==> src/rtl/mem_arb_pkg.sv <==
// Shared types and constants for the external memory port arbiter.
package mem_arb_pkg;

  typedef enum logic [1:0] {
    IDLE   = 2'd0,
    ACCESS = 2'd1,
    RESP   = 2'd2
  } state_t;

  localparam logic OWN_IF = 1'b0;
  localparam logic OWN_D  = 1'b1;

  // Read data returned to the owner when an access times out.
  localparam logic [31:0] TIMEOUT_DATA = 32'hDEAD_BEEF;

endpackage

==> src/rtl/arb_prio_sel.sv <==
// Winner selection for the shared memory port: data has priority, but after
// STARVE_LIMIT consecutive data grants taken while fetch waited, fetch wins.
module arb_prio_sel
  import mem_arb_pkg::*;
#(
  parameter int STARVE_LIMIT = 4
) (
  input  logic clk,
  input  logic rst,
  input  logic arb_en,    // arbiter is idle and may grant this cycle
  input  logic if_req,
  input  logic d_req,
  output logic win_vld,
  output logic win_own
);

  localparam logic [3:0] LIMIT = 4'(STARVE_LIMIT);

  logic [3:0] streak;

  // Pick the winner among the pending requests.
  always_comb begin
    win_vld = if_req | d_req;
    win_own = OWN_IF;
    if (d_req && !(if_req && streak == LIMIT))
      win_own = OWN_D;
  end

  // Streak counts data grants that made a waiting fetch lose.
  always_ff @(posedge clk or posedge rst) begin
    if (rst) begin
      streak <= '0;
    end else if (arb_en && win_vld) begin
      if (win_own == OWN_D && if_req)
        streak <= (streak == LIMIT) ? streak : streak + 4'd1;
      else
        streak <= '0;
    end
  end

endmodule

==> src/rtl/mem_port_arbiter.sv <==
// Shares one external memory port between instruction fetch and the data port.
// One transaction at a time: IDLE -> ACCESS -> RESP -> IDLE.
// Optional macro ARB_TIMEOUT_EN: bounded ACCESS wait with sticky timeout_err.
module mem_port_arbiter
  import mem_arb_pkg::*;
#(
  parameter int ADDR_W         = 16,
  parameter int DATA_W         = 32,
  parameter int STARVE_LIMIT   = 4,
  parameter int TIMEOUT_CYCLES = 255
) (
  input  logic              clk,
  input  logic              rst,
  input  logic              if_req,
  input  logic [ADDR_W-1:0] if_addr,
  output logic              if_gnt,
  output logic              if_valid,
  output logic [DATA_W-1:0] if_rdata,
  input  logic              d_req,
  input  logic              d_we,
  input  logic [ADDR_W-1:0] d_addr,
  input  logic [DATA_W-1:0] d_wdata,
  output logic              d_gnt,
  output logic              d_valid,
  output logic [DATA_W-1:0] d_rdata,
  output logic [ADDR_W-1:0] ext_mem_addr,
  output logic [DATA_W-1:0] ext_mem_wdata,
  output logic              ext_mem_write,
  output logic              ext_mem_read,
  input  logic [DATA_W-1:0] ext_mem_rdata,
  input  logic              ext_mem_ready,
  output logic              owner,
  output logic              busy,
  output logic              timeout_err
);

  if (STARVE_LIMIT < 1 || STARVE_LIMIT > 15) begin : g_bad_starve
    $error("STARVE_LIMIT out of range 1..15");
  end
  if (TIMEOUT_CYCLES < 1 || TIMEOUT_CYCLES > 65535) begin : g_bad_tmo
    $error("TIMEOUT_CYCLES out of range 1..65535");
  end

  state_t            state, state_nxt;
  logic              win_vld, win_own;
  logic              acc_tmo, acc_done;
  logic              lat_we;
  logic [DATA_W-1:0] cap_data;

  arb_prio_sel #(.STARVE_LIMIT(STARVE_LIMIT)) u_sel (
    .clk     (clk),
    .rst     (rst),
    .arb_en  (state == IDLE),
    .if_req  (if_req),
    .d_req   (d_req),
    .win_vld (win_vld),
    .win_own (win_own)
  );

`ifdef ARB_TIMEOUT_EN
  localparam logic [15:0] TMO_LAST = 16'(TIMEOUT_CYCLES - 1);
  logic [15:0] wait_cnt;

  assign acc_tmo  = (wait_cnt == TMO_LAST) && !ext_mem_ready;
  // ready wins over a coincident timeout, so real data is never discarded
  assign cap_data = ext_mem_ready ? ext_mem_rdata : DATA_W'(TIMEOUT_DATA);

  // Count ACCESS cycles; entry to ACCESS is always from IDLE, so clear there.
  always_ff @(posedge clk or posedge rst) begin
    if (rst) begin
      wait_cnt    <= '0;
      timeout_err <= 1'b0;
    end else begin
      if (state == IDLE)
        wait_cnt <= '0;
      else if (state == ACCESS)
        wait_cnt <= wait_cnt + 16'd1;
      if (state == ACCESS && acc_tmo)
        timeout_err <= 1'b1;
    end
  end
`else
  assign acc_tmo     = 1'b0;
  assign cap_data    = ext_mem_rdata;
  assign timeout_err = 1'b0;
`endif

  assign acc_done = ext_mem_ready | acc_tmo;

  // State register.
  always_ff @(posedge clk or posedge rst) begin
    if (rst) state <= IDLE;
    else     state <= state_nxt;
  end

  // Next-state logic; requests are only looked at in IDLE.
  always_comb begin
    state_nxt = state;
    case (state)
      IDLE:    if (win_vld)  state_nxt = ACCESS;
      ACCESS:  if (acc_done) state_nxt = RESP;
      RESP:    state_nxt = IDLE;
      default: state_nxt = IDLE;
    endcase
  end

  // Latch the winning request, pulse its grant, capture read data on completion.
  always_ff @(posedge clk or posedge rst) begin
    if (rst) begin
      ext_mem_addr  <= '0;
      ext_mem_wdata <= '0;
      lat_we        <= 1'b0;
      owner         <= OWN_IF;
      if_gnt        <= 1'b0;
      d_gnt         <= 1'b0;
      if_rdata      <= '0;
      d_rdata       <= '0;
    end else begin
      if_gnt <= 1'b0;
      d_gnt  <= 1'b0;
      if (state == IDLE && win_vld) begin
        owner         <= win_own;
        ext_mem_addr  <= (win_own == OWN_D) ? d_addr : if_addr;
        ext_mem_wdata <= (win_own == OWN_D) ? d_wdata : '0;
        lat_we        <= (win_own == OWN_D) && d_we;
        if_gnt        <= (win_own == OWN_IF);
        d_gnt         <= (win_own == OWN_D);
      end
      if (state == ACCESS && acc_done) begin
        if (owner == OWN_IF)
          if_rdata <= cap_data;
        else if (!lat_we || !ext_mem_ready)
          d_rdata  <= cap_data;
      end
    end
  end

  // Strobes decode straight from state so reset drops them immediately.
  assign ext_mem_read  = (state == ACCESS) && !lat_we;
  assign ext_mem_write = (state == ACCESS) &&  lat_we;
  assign busy          = (state != IDLE);
  assign if_valid      = (state == RESP) && (owner == OWN_IF);
  assign d_valid       = (state == RESP) && (owner == OWN_D);

endmodule

==> config.mk <==
export PLATFORM = ihp-sg13g2
export DESIGN_NAME = mem_port_arbiter
export DESIGN_NICKNAME = d
export VERILOG_FILES = /design/src/rtl/mem_arb_pkg.sv /design/src/rtl/arb_prio_sel.sv /design/src/rtl/mem_port_arbiter.sv
export SDC_FILE = /design/constraint.sdc
export NUM_CORES = 1
export LEC_CHECK = 0
export BUFFER_PORTS_ARGS = -buffer_cell sg13g2_buf_2
export CORE_MARGIN = 20
export CORE_UTILIZATION = 54
export CTS_BUF_LIST = sg13g2_buf_8
export CTS_CLUSTER_SIZE = 7
export DETAILED_ROUTE_END_ITERATION = 7
export GPL_ROUTABILITY_DRIVEN = 0
export PLACE_DENSITY = 0.94
export SLEW_MARGIN = 20
export SYNTH_ARGS = -nofsm -noshare
export SYNTH_HDL_FRONTEND = slang
export SYNTH_SLANG_ARGS = --single-unit
==> constraint.sdc <==
create_clock -name clk -period 7.9 [get_ports clk]
set_input_delay 1.58 -clock clk [delete_from_list [all_inputs] [get_ports clk]]
set_output_delay 1.58 -clock clk [all_outputs]
set_load 0.02 [all_outputs]
# After elaboration in Yosys (flattened, before gate mapping)
# Index checks and enable logic that the tools add are counted.
[totals] elab_cells=50 register_bits=122
[op_classes] n_bitwise=3 n_addsub=1 eq_ne=6 reduce_logical=20 n_mux=10
[ops] op="32-bit 2-to-1 mux" count=1
[ops] op="16-bit 2-to-1 mux" count=1
[ops] op="1-bit logical AND" count=10
[ops] op="4-bit 2-to-1 mux" count=2
[ops] op="2-bit inequality test (second input constant)" count=3
[ops] op="2-bit AND reduction" count=3
[ops] op="4-bit by 1-bit adder with 4-bit output (second input constant)" count=1
[ops] op="4-bit by 3-bit == test with 1-bit output (second input constant)" count=1
[ops] op="2-bit 2-to-1 mux" count=2
[ops] op="2-bit one-hot mux with 2 select lines" count=1
[ops] op="1-bit zero test" count=3
[ops] op="1-bit 2-to-1 mux" count=3
[ops] op="3-bit AND reduction" count=1
[ops] op="2-bit by 1-bit == test with 1-bit output (second input constant)" count=1
[ops] op="2-bit == test (second input constant)" count=1
[ops] op="2-bit zero test" count=1
[ops] op="1-bit inverter" count=2
[ops] op="2-bit nonzero test" count=1
[ops] op="1-bit logical OR" count=1
[ops] op="1-bit OR" count=1

# Depth between registers and ports, before layout
# Gate-level depths: netlist of run 1.
[logic_depth] word_depth=8 mapped_depth=7 mapped_depth_nobuf=5

# Hierarchy
# A second synthesis of run 1 with hierarchy kept.
[hier_totals] cells_unflattened=352 hier_area_um2=9242.6
[by_module_without_submodules] module="mem_port_arbiter" n_inst=1 area_each_um2=8816.2 cells_per_inst=321 seq_area_each_um2=5780.7
[by_module_without_submodules] module="arb_prio_sel" n_inst=1 area_each_um2=426.4 cells_per_inst=31 seq_area_each_um2=196.0

# Worst setup path after synthesis of run 1
# OpenSTA, ideal clock, no wires.
[synth_path] path_type="input to register" startpoint="input d_req" endpoint="register ext_mem_addr[0]" required_time_ps=7784 setup_ps=116 cell_stages=6 arrival_ps=2194 path_slack_ps=5589 cell_sequence="buf_1 -> inv_1 -> a21oi_1 -> nor3_2 -> buf_8 -> a21o_1"
[synth_between] elab_chain_cells=3 elab_cells_between_ends=5 classes_between="mux (2); bitwise (1); reduce/logical (2)"
[synth_rtl] item="from (decl)" line="mem_port_arbiter.sv:19" source="input logic d_req,"
[synth_rtl] item="1-bit logical AND" line="arb_prio_sel.sv:25" source="if (d_req && !(if_req && streak == LIMIT))"
[synth_rtl] item="1-bit 2-to-1 mux" line="arb_prio_sel.sv:25"
[synth_rtl] item="16-bit 2-to-1 mux" line="mem_port_arbiter.sv:123" source="ext_mem_addr <= (win_own == OWN_D) ? d_addr : if_addr;"
[synth_rtl] item="to (signal assigned)" line="mem_port_arbiter.sv:123"
[synth_rtl] item="to (decl)" line="mem_port_arbiter.sv:26" source="output logic [ADDR_W-1:0] ext_mem_addr,"
# Parallel ways exist; a longest one is shown, timed or not.
# A chain may end at the register's enable or synchronous reset.

# Worst setup path after layout of run 1
[layout_path] startpoint="input ext_mem_ready" endpoint="register d_rdata[27]"
[layout_between] elab_chain_cells=3 elab_cells_between_ends=4 classes_between="reduce/logical (4)"
[layout_rtl] item="from (decl)" line="mem_port_arbiter.sv:31" source="input logic ext_mem_ready,"
[layout_rtl] item="1-bit zero test" line="mem_port_arbiter.sv:132" source="else if (!lat_we || !ext_mem_ready)"
[layout_rtl] item="1-bit logical OR" line="mem_port_arbiter.sv:132"
[layout_rtl] item="3-bit AND reduction (no source line) (*)"
[layout_rtl] item="to (signal assigned)" line="mem_port_arbiter.sv:133" source="d_rdata <= cap_data;"
[layout_rtl] item="to (decl)" line="mem_port_arbiter.sv:25" source="output logic [DATA_W-1:0] d_rdata,"
# Mark *: on every way between the ends. The rest lies on a longest branch, timed or not.

==> results by group, run 1 <==
Floorplan
  – Starting Density: 0.5704
  – Core outline area: 0.01629 mm^2
  – Number of tap cells inserted: 0
  – Y dimension of the die: 171.2 um
  – Row cnt: 33
  – DIE WIDTH: 171.2 um
  – Die area: 0.02930 mm^2
  – Top-level I/O count: 223

Setup path
  – Library cell appearing most often on the critical path: sg13g2_buf_1
  – Launching element type of the critical path: input port
  – Required @ worst endpoint: 8.06 ns
  – Largest fanout on the critical path: 8
  – Crit path cell chain: buf_2 > nand2_2 > nor3_2 > buf_1 > buf_1 > buf_1 > mux2_1
  – RR Startpoint: state[0]
  – Endpoint of the worst register-to-register path: d_rdata[27]
  – Delay of the slowest cell on the worst path: 0.28 ns
  – Worst Reg2Reg Path Length in Cells: 7
  – Sort of element at the end of the critical path: register
  – Worst R2R Setup Slack: slightly above 6 ns
  – Critical path start-end classification: in2reg
  – Cell with the largest stage delay on the worst path: sg13g2_buf_1
  – Arrival time at the worst endpoint: 2.92 ns

Layout
  – Area growth from synthesis to layout: 34.63%
  – Cell Count, Final, Fillers Out: a little over 700
  – Share of the core filled with cells in the final layout: 0.7679
  – Number of antenna diodes: 0
  – Leading cell type in the layout, fill and taps excluded: sg13g2_buf_2
  – Share of layout cells above drive strength 1: 0.3892
  – Commonest cells after routing, fill and taps aside: 221 x sg13g2_buf_2, 122 x sg13g2_dfrbpq_1, 68 x sg13g2_o21ai_1, 62 x sg13g2_mux2_1, 50 x sg13g2_buf_1
  – Nets: ~800

Timing
  – Hold violation count in the final report: 0
  – Number of endpoints failing setup at the final stage: 0
  – Final setup TNS: 0 ns
  – Worst setup skew after layout: 0.006168 ns
  – Minimum period implied by the final worst setup slack: 2.755 ns
  – Final setup margin: between 5 and 6 ns
  – Number of max-fanout violations in the final report: 1
  – Unrepaired setup endpoints after global routing: no
  – Max Freq: 0.3629 GHz
  – Remaining max-slew budget at the tightest pin: 0.8525
  – Pins over their slew limit: 0
  – Slew at the pin closest to its max-slew limit: 0.3697 ns
  – Fin crit share: 0.3488

Logic synthesis
  – Xor-xnor portion of the synthesized cell area: 0
  – Sequential element share of the synthesized area: 0.6434
  – Simple-gate area share of the yosys netlist: 0.07148
  – Count of different cell masters after synthesis: 28
  – Post-synthesis compound-gate area fraction: 0.09824
  – Synth Instances: 421
  – Synthesis warning total: 1
  – Register bit count reported by yosys: 122
  – Multiplexer share of the synthesized area: 0.1254
  – Total standard cell area after synthesis: 0.009290 mm^2
  – Synth Flop Type: sg13g2_dfrbpq_1
  – Mapped Nets: 523
  – Syn_area_per_cell: 22.07 um^2
  – Combinational family with the most area after synthesis: multiplexers

Worst hold path
  – Worst Hold End: ext_mem_wdata[21]
  – Class of the tightest hold or removal check: reg2reg
  – Startpoint of the worst hold path: ext_mem_wdata[21]
  – Worst Hold Depth: 2

CTS
  – CTS max path bufs: 3
  – Number of post-CTS setup repair buffers: 0
  – Total clock buffers created by CTS: 49
  – Maximum level of the CTS H-tree: 5
  – Root buffer cell: sg13g2_buf_8
  – Clock net sink count: 122
  – CTS hold repair buffers: 0
  – TritonCTS clock tree: done
  – Clock input transition at the sequential cells of the worst setup and hold paths: ~0.02 ns
  – Post_cts resized: 0
  – Later-pin clock latency in the skew report: 0.29 ns

Detailed routing
  – DRC errors left: 0
  – Detailed Route Iter0 Violations: around 210
  – Vias: approximately 4300
  – DRT Pass-1 Iters: 4
  – Total length of routed wires: 23820 um
  – Residual antenna-violating net count after detailed routing: 0
  – Drt wl/cell: 33.00 um
  – Average vias per placed instance: 5.960

Place
  – Worst setup slack after placement: 4.874 ns
  – Post-DP HPWL: between 15000 and 20000 um
  – IO Port Bufs: 221
  – Number of placed instances with taps included: 667

Run
  – Maximum Capacitance Violations: 0

Global routing
  – Initial antenna violation count: 0
  – First-pass GRT wire length: 35220 um
  – Maximum number of pins on one net before global-route repair: 17
  – Gr ovfl total: 0
  – Total global-route track usage: 0.1089
  – Vias in the first global route: 4505

Power
  – P per Cell Area: around 220 mW/mm^2
  – P_leak: 0.3592 uW
  – Max VDD drop: roughly 7.8 mV

Outcome
  – Run status: complete, but fails checks
  – Violations in the final reports: max-fanout violations
## metal layers
| metal | up-vias | track usage | wire length (um) |
|---|---|---|---|
| Metal1 | 2128 | - | - |
| Metal2 | 2056 | 0.2853 | 13060 |
| Metal3 | 119 | 0.1623 | 10100 |
| Metal4 | 0 | 0.002983 | 665 |
| Metal5 | - | 0 | 0 |
## sequential cells by signal, summed over array words and instances (netlist names), 2 cells and up
register	cells
state	2
if_rdata	32
u_sel.streak	4
ext_mem_addr	16
d_rdata	32
ext_mem_wdata	32
## layout make-up
| class | count | area [um^2] |
|---|---|---|
| repair buffers | 271 | 2368 |
| multi-input cells | 232 | 2742 |
| clock inverters | 6 | 32.66 |
| inverters | 41 | 225.0 |
| clock buffers | 49 | 1156 |
| flip-flops and latches | 122 | 5977 |
| fillers | 582 | 3779 |
| tie cells | 1 | 7.258 |
## metrics by stage
step | power (uW) | hold slack, ns | cell area [um^2]
6_report | 2764 | 0.2810 | 12510
5_1_grt | 2871 | 0.2962 | 12510
4_1_cts | 2771 | 0.2829 | 12510
3_5_place_dp | 2091 | 0.2766 | 11320
3_3_place_gp | 2051 | 0.2710 | 11320
2_1_floorplan | 1765 | 0.2837 | 9290
## logic make-up after synthesis
group	Yosys count
DFF	122
AOI/OAI and AO/OA	92
and+or+nand+nor	76
buffers and inverters	66
muxes	64
other	1
## how the worst max path moves through the flow
stage	slack, ns	depth (start not counted)	from	endpoint
after floorplan	4.02	1	rst	d_gnt
after global placement	4.97	7	ext_mem_ready	d_rdata[4]
after detailed placement	4.87	7	ext_mem_ready	d_rdata[22]
after CTS	5.18	7	ext_mem_ready	d_rdata[27]
after global routing	5.07	7	ext_mem_ready	d_rdata[27]
final	5.14	7	ext_mem_ready	d_rdata[27]
## critical path, delay by kind of cell
family                 cells  cell delay, ns
and+or+nand+nor            2            0.27
buffers and inverters      4            0.84
muxes                      1            0.22
## synthesized netlist by cell type (2+ instances only)
library cell,instances,area (um^2)
sg13g2_a21o_1,20,254.0
sg13g2_a21oi_1,3,27.22
sg13g2_buf_1,8,58.06
sg13g2_buf_2,7,63.50
sg13g2_buf_4,2,29.03
sg13g2_buf_8,8,188.7
sg13g2_dfrbpq_1,122,5977
sg13g2_inv_1,40,217.7
sg13g2_mux2_1,62,1125
sg13g2_mux2_2,2,39.92
sg13g2_nand2_1,37,268.5
sg13g2_nand2b_1,2,18.14
sg13g2_nand3_1,17,154.2
sg13g2_nand3b_1,2,25.40
sg13g2_nor2_1,3,21.77
sg13g2_nor2_2,2,21.77
sg13g2_nor2b_2,2,25.40
sg13g2_nor3_1,3,27.22
sg13g2_nor3_2,2,32.66
sg13g2_nor4_1,2,21.77
sg13g2_o21ai_1,68,616.9
## power by group
part | internal [uW] | switching (uW)
clock | 455 | 214
combinational | 325 | 424
sequential | 1230 | 117
total | 2010 | 755
(Power assumes the default switching activity.)
==> inputs of run 2 (changes only) <==
Settings changed: ABC_AREA set to 1, CORE_UTILIZATION 54 to 46, PLACE_DENSITY 0.94 to 0.85.
Clock period 7.9 ns to 2.5 ns, I/O delays scaled along.
==> run 2 against run 1 <==
  * The flow still finishes with violations (max-fanout violations)
  * Wire length decreased by 6.2%
  * Global-route usage decreased by 1.9 points
  * Combinational power increased to 2.9 times the previous value
  * Synthesized cell count increased by 26%
  * Sequential power increased to 3.1 times the previous value
  * Clock-buffer cell count unchanged
  * Critical path type is now reg2reg
  * Largest power group unchanged
  * Highest routed layer unchanged
==> results by group, run 2 <==
CTS
  – Later-pin clock latency in the skew report: 0.30 ns
  – Total clock buffers created by CTS: between 40 and 50
  – Number of post-CTS setup repair buffers: 0
  – Post_cts resized: 0
  – Maximum level of the CTS H-tree: 5
  – CTS hold repair buffers: 0
  – Root buffer cell: sg13g2_buf_8
  – TritonCTS clock tree: done
  – CTS max path bufs: 3
  – Clock input transition at the sequential cells of the worst setup and hold paths: ~0.02 ns
  – Clock net sink count: 122

Layout
  – Largest registers: d_rdata: 32 flops, ext_mem_wdata: 32 flops, if_rdata: 32 flops
  – Number of antenna diodes: 0
  – FILL cells: 982
  – Leading cell type in the layout, fill and taps excluded: sg13g2_buf_2
  – Nets: 935
  – Share of layout cells above drive strength 1: 0.3656
  – Area growth from synthesis to layout: 34.81%
  – Commonest cells after routing, fill and taps aside: 222 x sg13g2_buf_2, 122 x sg13g2_dfrbpq_1, 99 x sg13g2_o21ai_1, 89 x sg13g2_nand2_1, 81 x sg13g2_inv_1

Setup path
  – Launching element type of the critical path: register
  – Destination of the critical timing path: ext_mem_wdata[11]
  – Worst Reg2Reg Path Length in Cells: 8
  – Sort of element at the end of the critical path: register
  – RR Startpoint: state[1]
  – Required @ worst endpoint: 2.67 ns
  – Critical path start-end classification: reg2reg
  – Endpoint of the worst register-to-register path: ext_mem_wdata[11]
  – Startpoint of the most critical setup path: state[1]
  – Largest fanout on the critical path: 8
  – Worst R2R Setup Slack: between 1 and 1.5 ns
  – Arrival time at the worst endpoint: 1.64 ns

Detailed routing
  – Average vias per placed instance: roughly 5.6
  – Residual antenna-violating net count after detailed routing: 0
  – DRC errors left: 0
  – Drt wl/cell: between 20 and 30 um
  – DRT Pass-1 Iters: 4
  – Detailed Route Iter0 Violations: ~240
  – Total length of routed wires: 22360 um
  – Vias: ~4700

Logic synthesis
  – Mapped Nets: roughly 630
  – Xor-xnor portion of the synthesized cell area: 0.001544
  – Register bit count reported by yosys: ~120
  – Synth area leaders: sg13g2_dfrbpq_1 64%, sg13g2_o21ai_1 9.6%, sg13g2_nand2_1 6.9%, sg13g2_inv_1 4.4%, sg13g2_nand3_1 3.6%
  – Post-synthesis compound-gate area fraction: 0.09884
  – Total standard cell area after synthesis: between 0.009 and 0.01 mm^2
  – Synth Flop Type: sg13g2_dfrbpq_1
  – Most frequent cell after synthesis: sg13g2_dfrbpq_1
  – Synth Instances: 529
  – Count of different cell masters after synthesis: 20
  – Syn_area_per_cell: 17.77 um^2
  – Share of the synthesized area in the top cell type: 0.6359
  – Synthesis warning total: 1
  – Combinational family with the most area after synthesis: simple AND/OR/NAND/NOR gates
  – Sequential element share of the synthesized area: 0.6359
  – Commonest cells in the netlist: 122 x sg13g2_dfrbpq_1, 99 x sg13g2_o21ai_1, 89 x sg13g2_nand2_1, 76 x sg13g2_inv_1, 37 x sg13g2_nand3_1
  – Multiplexer share of the synthesized area: 0
  – Library cell with the largest summed area after synthesis: sg13g2_dfrbpq_1
  – Simple-gate area share of the yosys netlist: 0.1751

Global routing
  – Initial antenna violation count: 0
  – Gr ovfl total: 0
  – Maximum number of pins on one net before global-route repair: 17
  – First-pass GRT wire length: 33800 um
  – Total global-route track usage: 0.08969
  – Vias in the first global route: 4814

Place
  – Post-DP HPWL: approximately 18000 um
  – IO Port Bufs: 221

Outcome
  – Violations in the final reports: max-fanout violations
  – Run status: complete, but fails checks

Timing
  – Minimum period implied by the final worst setup slack: 1.473 ns
  – Slew at the pin closest to its max-slew limit: 0.3437 ns
  – Number of endpoints failing setup at the final stage: 0
  – Remaining max-slew budget at the tightest pin: 0.8629
  – Number of max-fanout violations in the final report: 1
  – Worst setup skew after layout: 0.006252 ns
  – Hold violation count in the final report: 0
  – Final setup TNS: 0 ns
  – Fin crit share: 0.5892
  – Unrepaired setup endpoints after global routing: no
  – Pins over their slew limit: 0
  – Max Freq: 0.6789 GHz

Power
  – Max VDD drop: 8.761 mV
  – Total power draw: 8446 uW
  – P_leak: 0.5518 uW
  – P per Cell Area: 666.6 mW/mm^2

Floorplan
  – Y dimension of the die: 182.9 um
  – Top-level I/O count: approximately 220
  – Row cnt: 37
  – Die area: 0.03347 mm^2
  – DIE WIDTH: 182.9 um
  – Core outline area: 0.01994 mm^2
  – Number of tap cells inserted: 0
  – Starting Density: 0.4714

Worst hold path
  – Class of the tightest hold or removal check: reg2reg

Run
  – Maximum Capacitance Violations: 0
[run 2: cell count changes after synthesis, sizes merged, moves of 2 or more]
cell | previous run | this run
nand2 | 38 | 119
mux2 | 64 | 0
inv | 41 | 78
o21ai | 68 | 99
nand3 | 17 | 37
a21o | 20 | 1
nand4 | 0 | 16
nor2 | 5 | 14
buf | 25 | 33
nand2b | 3 | 0
nand3b | 2 | 0
nor4 | 2 | 0
[run 2: power breakdown]
part	internal (uW)	switching (uW)
sequential	3850	302
combinational	817	1380
clock	1440	660
[run 2: layer usage]
layer,track usage,wire length (um),vias to the layer above
Metal1,-,-,2417
Metal2,0.2197,11590,2144
Metal3,0.1457,10300,90
Metal4,0.002023,465,0
Metal5,0,0,-
[run 2: final cells by class]
| cell class | count | area, um^2 | area share |
|---|---|---|---|
| flip-flops and latches | 122 | 5977 | 0.4717 |
| multi-input cells | 295 | 2589 | 0.2044 |
| repair buffers | 286 | 2478 | 0.1956 |
| clock buffers | 49 | 1156 | 0.09122 |
| inverters | 78 | 430.0 | 0.03394 |
| clock inverters | 6 | 32.66 | 0.002578 |
| tie cells | 1 | 7.258 | 0.0005728 |
[run 2: logic make-up (layout without fill, tap and decap cells)]
logic type / after synthesis / in the layout
xor+xnor: 1 / 1
compound gates: 102 / 102
buf+inv: 111 / 419
other cells: 1 / 1
flops: 122 / 122
simple gates: 192 / 192
[run 2: through the flow]
| step | worst slack [ns] | hold slack [ns] | utilization | cells | instance area [um^2] |
|---|---|---|---|---|---|
| after CTS | 1.018 | 0.2881 | 0.6355 | 837 | 12670 |
| after detailed placement | 0.7470 | 0.2801 | 0.5758 | 782 | 11480 |
| after global placement | 0.8035 | 0.2764 | 0.5758 | 782 | 11480 |
| after floorplan | 0.7219 | 0.3035 | - | 529 | 9400 |
| after global routing | 0.8427 | 0.2963 | 0.6355 | 837 | 12670 |
| final | 1.027 | 0.2858 | 0.6355 | 837 | 12670 |
[run 2: critical path: stages, from the launching register on]
cell and delay [ns]:
sg13g2_dfrbpq_1 0.17, sg13g2_inv_1 0.06, sg13g2_nand2_2 0.08, sg13g2_nor2_2 0.16, sg13g2_buf_1 0.21, sg13g2_buf_1 0.18, sg13g2_buf_1 0.19, sg13g2_buf_1 0.21
sg13g2_o21ai_1 0.09
[run 2: worst min-delay path by stage]
stage	startpoint	to	slack, ns	depth (start not counted)
finish	d_rdata[7]	d_rdata[7]	0.29	2
global route	if_rdata[19]	if_rdata[19]	0.30	2
CTS	if_rdata[26]	if_rdata[26]	0.29	2
detailed placement	if_rdata[26]	if_rdata[26]	0.28	2
global placement	if_rdata[24]	if_rdata[24]	0.28	2
floorplan	lat_we	lat_we	0.30	2
